===== config.mk =====
export PLATFORM = ihp-sg13g2
export DESIGN_NAME = mem_lsu
export DESIGN_NICKNAME = d
export VERILOG_FILES = /design/src/rtl/mem_lsu.sv
export SDC_FILE = /design/constraint.sdc
export NUM_CORES = 1
export LEC_CHECK = 0
export CAP_MARGIN = 20
export CORE_MARGIN = 35
export CORE_UTILIZATION = 25
export CTS_CLUSTER_SIZE = 4
export DETAILED_ROUTE_END_ITERATION = 12
export DONT_BUFFER_PORTS = 1
export GPL_ROUTABILITY_DRIVEN = 0
export GPL_TIMING_DRIVEN = 0
export HOLD_SLACK_MARGIN = 0.03
export PLACE_DENSITY_LB_ADDON = 0.05
export SETUP_SLACK_MARGIN = 0.4
export SLEW_MARGIN = 20
export SYNTH_ARGS = -nofsm -noshare
export SYNTH_HDL_FRONTEND = slang
export SYNTH_SLANG_ARGS = --single-unit

===== constraint.sdc =====
create_clock -name clk_i -period 1.5 [get_ports clk_i]
set_clock_uncertainty 0.15 [all_clocks]
set_input_delay 0.45 -clock clk_i [delete_from_list [all_inputs] [get_ports clk_i]]
set_output_delay 0.45 -clock clk_i [all_outputs]
set_load 0.01 [all_outputs]

===== src/rtl/mem_lsu.sv =====
// Load/store unit: one request at a time, aligned 32-bit bus, one-cycle issue,
// response the cycle after issue; misaligned or illegal-size requests fault without touching the bus.
module mem_lsu (
  input  logic        clk_i,
  input  logic        rstn_i,
  input  logic        req_valid_i,
  output logic        req_ready_o,
  input  logic        req_we_i,
  input  logic [1:0]  req_size_i,
  input  logic        req_unsigned_i,
  input  logic [31:0] req_addr_i,
  input  logic [31:0] req_wdata_i,
  output logic        resp_valid_o,
  output logic [31:0] resp_rdata_o,
  output logic        resp_fault_o,
  output logic        enable_o,
  output logic [3:0]  wstrb_o,
  output logic [31:0] addr_o,
  output logic [31:0] wvalue_o,
  input  logic [31:0] rvalue_i
);
  localparam int NUM_LANES = 4;

  typedef enum logic [1:0] {IDLE, ISSUE, WAIT, FAULT} state_e;

  state_e      state_q, state_d;
  logic        enable_q, enable_d;
  logic [3:0]  wstrb_q, wstrb_d;
  logic [31:0] addr_q, addr_d;
  logic [31:0] wvalue_q, wvalue_d;
  logic        we_q, we_d;
  logic [1:0]  size_q, size_d;
  logic [1:0]  off_q, off_d;
  logic        uns_q, uns_d;

  logic        accept, misalign;
  logic [3:0]  strb_base;
  logic [NUM_LANES-1:0][7:0] wv_rep;
  logic [31:0] rsh;

  assign req_ready_o = (state_q == IDLE);
  assign accept      = req_valid_i && req_ready_o;
  assign misalign    = (req_size_i == 2'd3) ||
                       ((req_size_i == 2'd1) && req_addr_i[0]) ||
                       ((req_size_i == 2'd2) && (req_addr_i[1:0] != 2'd0));

  always_comb begin
    case (req_size_i)
      2'd0:    strb_base = 4'b0001;
      2'd1:    strb_base = 4'b0011;
      default: strb_base = 4'b1111;
    endcase
  end

  // Each bus lane picks the store byte that lands on it for the given size.
  for (genvar i = 0; i < NUM_LANES; i++) begin : g_lane
    always_comb begin
      case (req_size_i)
        2'd0:    wv_rep[i] = req_wdata_i[7:0];
        2'd1:    wv_rep[i] = req_wdata_i[8*(i%2) +: 8];
        default: wv_rep[i] = req_wdata_i[8*i +: 8];
      endcase
    end
  end

  always_comb begin
    state_d  = state_q;
    enable_d = 1'b0;
    wstrb_d  = 4'b0;
    addr_d   = 32'b0;
    wvalue_d = 32'b0;
    we_d     = we_q;
    size_d   = size_q;
    off_d    = off_q;
    uns_d    = uns_q;
    case (state_q)
      IDLE: begin
        if (accept) begin
          we_d   = req_we_i;
          size_d = req_size_i;
          off_d  = req_addr_i[1:0];
          uns_d  = req_unsigned_i;
          if (misalign) begin
            state_d = FAULT;
          end else begin
            state_d  = ISSUE;
            enable_d = 1'b1;
            addr_d   = {req_addr_i[31:2], 2'b00};
            wstrb_d  = req_we_i ? (strb_base << req_addr_i[1:0]) : 4'b0;
            wvalue_d = wv_rep;
          end
        end
      end
      ISSUE:   state_d = WAIT;
      WAIT:    state_d = IDLE;
      default: state_d = IDLE;
    endcase
  end

  always_ff @(posedge clk_i or negedge rstn_i) begin
    if (!rstn_i) begin
      state_q  <= IDLE;
      enable_q <= 1'b0;
      wstrb_q  <= 4'b0;
      addr_q   <= 32'b0;
      wvalue_q <= 32'b0;
      we_q     <= 1'b0;
      size_q   <= 2'd0;
      off_q    <= 2'd0;
      uns_q    <= 1'b0;
    end else begin
      state_q  <= state_d;
      enable_q <= enable_d;
      wstrb_q  <= wstrb_d;
      addr_q   <= addr_d;
      wvalue_q <= wvalue_d;
      we_q     <= we_d;
      size_q   <= size_d;
      off_q    <= off_d;
      uns_q    <= uns_d;
    end
  end

  assign enable_o = enable_q;
  assign wstrb_o  = wstrb_q;
  assign addr_o   = addr_q;
  assign wvalue_o = wvalue_q;

  // Aligned words always have offset 0, so the shifted value serves all sizes.
  assign rsh = rvalue_i >> {off_q, 3'b000};

  always_comb begin
    resp_valid_o = (state_q == WAIT) || (state_q == FAULT);
    resp_fault_o = (state_q == FAULT);
    resp_rdata_o = 32'b0;
    if ((state_q == WAIT) && !we_q) begin
      case (size_q)
        2'd0:    resp_rdata_o = {{24{rsh[7]  & ~uns_q}}, rsh[7:0]};
        2'd1:    resp_rdata_o = {{16{rsh[15] & ~uns_q}}, rsh[15:0]};
        default: resp_rdata_o = rsh;
      endcase
    end
  end
endmodule


==> results.py <==
metrics = {
    "routing": {
        "metal3_length_um": 10400,
        "drc": 0,
        "detail-route-antenna-nets": 0,
        "vias_per_cell": 6.23,
        "drt-metal2-wl_um": 13200,
        "avgRoutedWirePerCell_um": 51.8,
        "wl_um": 24200,
        "highest_layer": "Metal4",
        "dr_wl_metal4_um": 577,
        "vias": 2911,
        "drt_pass1_iterations": 4,
        "drt_iter0_markers": 147,
    },
    "global_routing": {
        "grt_pass1_wl_um": 31800,
        "grt-ovfl-total": 0,
        "grt_use_total_pct": 5.69,
        "first_global_vias": 3042,
        "grt_max_degree": 76,
        "antenna_found_initial": 0,
    },
    "floorplanning": {
        "die_y_um": 235,
        "start_util_pct": 26.0,
        "die_w_um": 235,
        "die_area_um2": 55100,
        "rows": 42,
        "coreArea_um2": 26100,
        "taps": 0,
        "ios": 207,
    },
    "sta": {
        "fmax_mhz": 523,
        "setup_viol": 32,
        "tns_ns": -11.28,
        "drv_fanout": 1,
        "tightestPinTransition_ns": 0.267,
        "drv_slew": 0,
        "fin_crit_ns": 1.91,
        "whs_ns": 0.0618,
        "hold_viol": 0,
        "fin_crit_sh_pct": 127,
        "timing.slew.headroom_pct": 89.4,
        "rsz0062_at_grt": "true",
        "fin_ws_ns": -0.411,
    },
    "yosys": {
        "ys_seq_elements": 75,
        "syn-cell-area_um2": 6780,
        "syn_inst": 372,
        "yosys_warnings": 1,
        "synth.avg_cell_area_um2": 18.2,
        "yosysSeqAreaShare_pct": 54.2,
        "ys_types": 33,
    },
    "setup_path": {
        "crit_slowest_cell": "o21ai_1",
        "cp_cell_sequence": "buf_8 > buf_8 > or3_1 > nand3_1 > buf_4 > buf_8 > buf_16 > o21ai_1",
        "required_ns": 0.90,
        "cp-end-kind": "primary output",
        "arrival_ns": 1.31,
        "critical-path-max-stage-delay_ns": 0.23,
        "cp-start-kind": "flop",
        "cp_common_cell": "buf_8",
        "worstPathMaxFanout": 8,
        "crit_type": "reg -> out",
    },
    "placement": {
        "place_inst": 396,
        "port_buffers": 0,
        "dpl.hpwl_um": 19600,
        "pre_cts_ws_ns": -0.703,
    },
    "outcome": {
        "status": "complete, but fails checks",
        "violations": "max-fanout violations, negative setup slack",
    },
    "clock_network": {
        "clockRootBuffer": "buf_8",
        "htreeDepth": 4,
        "cts_buffers": 17,
        "clock-sinks": 75,
        "clk_latency_ns": 0.29,
        "cts_tree": "built",
        "max-clock-path-buffers": 2,
        "path_clk_slew_ns": 0.03,
        "postCtsHoldBufs": 0,
    },
    "power": {
        "p_leak_nw": 1130,
        "p_clk_share_pct": 34.3,
        "p_switching_mw": 1.47,
        "max-vdd-ir-drop_v": 0.0147,
        "swShare_pct": 21.2,
        "cell_internal_pwr_mw": 5.48,
        "powerDensity_nw_per_um2": 742,
        "combPwrFrac_pct": 21.8,
        "power_frac_seq_pct": 43.9,
    },
    "final_layout": {
        "fillers": 1627,
        "nNetsFinal": 557,
        "layout.cells.most_common": "dfrbpq_2",
        "fin_cells": 467,
        "multi_input_area_um2": 2930,
        "drive_above_1_share_pct": 43.9,
        "mostFrequentLayoutCells": "dfrbpq_2, buf_1, and2_1",
        "final_util_pct": 36.0,
        "ff_latch_area_um2": 3800,
        "n_antenna_cell": 0,
        "area_growth_pct": 38.2,
    },
    "job": {
        "drv_cap": 0,
    },
    "min_path": {
        "hp-class": "in -> reg",
    },
}
-- metal layers --
metal / vias up / global-route usage (%)
Metal1: 1492 / -
Metal2: 1350 / 14.3
Metal3: 69 / 8.89
Metal4: 0 / 0.0778
Metal5: - / 0
-- cell usage after synthesis, drive strengths merged --
library cell,n,area (µm²)
a221oi,8,116
nand4,1,10.9
nor2b,12,109
mux4,1,38.1
a21oi,21,196
nand3,4,36.3
inv,7,50.8
and2,39,354
or2,4,36.3
nand2,34,250
nor2,45,330
xnor2,1,14.5
nor3,10,98.0
buf,26,352
mux2,36,653
nor4,3,43.5
or3,1,12.7
tielo,1,7.26
dfrbpq,75,3670
o21ai,29,263
a21o,1,12.7
a22oi,1,10.8
nand2b,12,109
-- critical path: cells and delay by family (launching register included) --
kind                   cells  cell delay (ns)
DFF                        1             0.20
buffers and inverters      5             0.42
and+or+nand+nor            2             0.16
AOI/OAI and AO/OA          1             0.23
-- power by group through the flow --
stage,Combinational [mW],Sequential (mW),Clock (mW)
CTS,1.42,3.06,2.44
global route,1.63,3.07,2.52
finish,1.52,3.05,2.38
global placement,1.05,3.06,0
floorplan,0.835,3.00,0
detailed placement,1.12,3.05,0
-- layout make-up --
type,instances,area share (%)
Sequential cell,75,40.6
Multi-Input combinational cell,263,31.2
Timing Repair Buffer,62,12.1
Clock buffer,27,8.77
Buffer,26,6.25
Inverter,7,0.620
Clock inverter,5,0.290
Tie cell,2,0.155
-- final timing paths --
kind                                   startpoint               endpoint  slack (ns)  cells past startpoint
hold reg to reg                  we_q$_DFFE_PN0P_       we_q$_DFFE_PN0P_        0.16                      2
hold / removal                      req_addr_i[0]   wstrb_o[0]$_DFF_PN0_        0.06                      1
setup / recovery             off_q[0]$_DFFE_PN0P_       resp_rdata_o[25]       -0.41                      8
setup reg to reg           state_q[0]$_DFFE_PN0P_   addr_o[20]$_DFF_PN0_        0.13                     11
min in group asynchronous                  rstn_i   addr_o[29]$_DFF_PN0_        0.11                      0
max in group asynchronous                  rstn_i  wvalue_o[1]$_DFF_PN0_        1.02                      0
-- cells by family after synthesis --
family                 share of synthesized area (%)
AND/OR/NAND/NOR                                 20.5
flip-flops                                      54.2
AO/OA/AOI/OAI                                   8.83
multiplexers                                    10.2
buffers and inverters                           5.94
XOR/XNOR                                       0.214
other                                          0.107
-- state kept, by name, summed over array words and instances (netlist names) --
name      flops
addr_o       30
enable_o      1
off_q         2
size_q        2
state_q       2
uns_q         1
we_q          1
wstrb_o       4
wvalue_o     32
-- stage by stage --
step           cell area [µm²]  power [mW]
2_1_floorplan             7210        3.84
3_3_place_gp              7210        4.11
3_5_place_dp              7380        4.17
4_1_cts                   9150        6.92
5_1_grt                   9370        7.22
6_report                  9370        6.95
-- what timing repair did --
item | 4_1_cts | 5_1_grt
pin swaps | 32 | 21
setup endpoints to repair | 168 | 175
gates resized for setup | 150 | 16
setup buffers | 26 | 13
(Power assumes the default switching activity.)
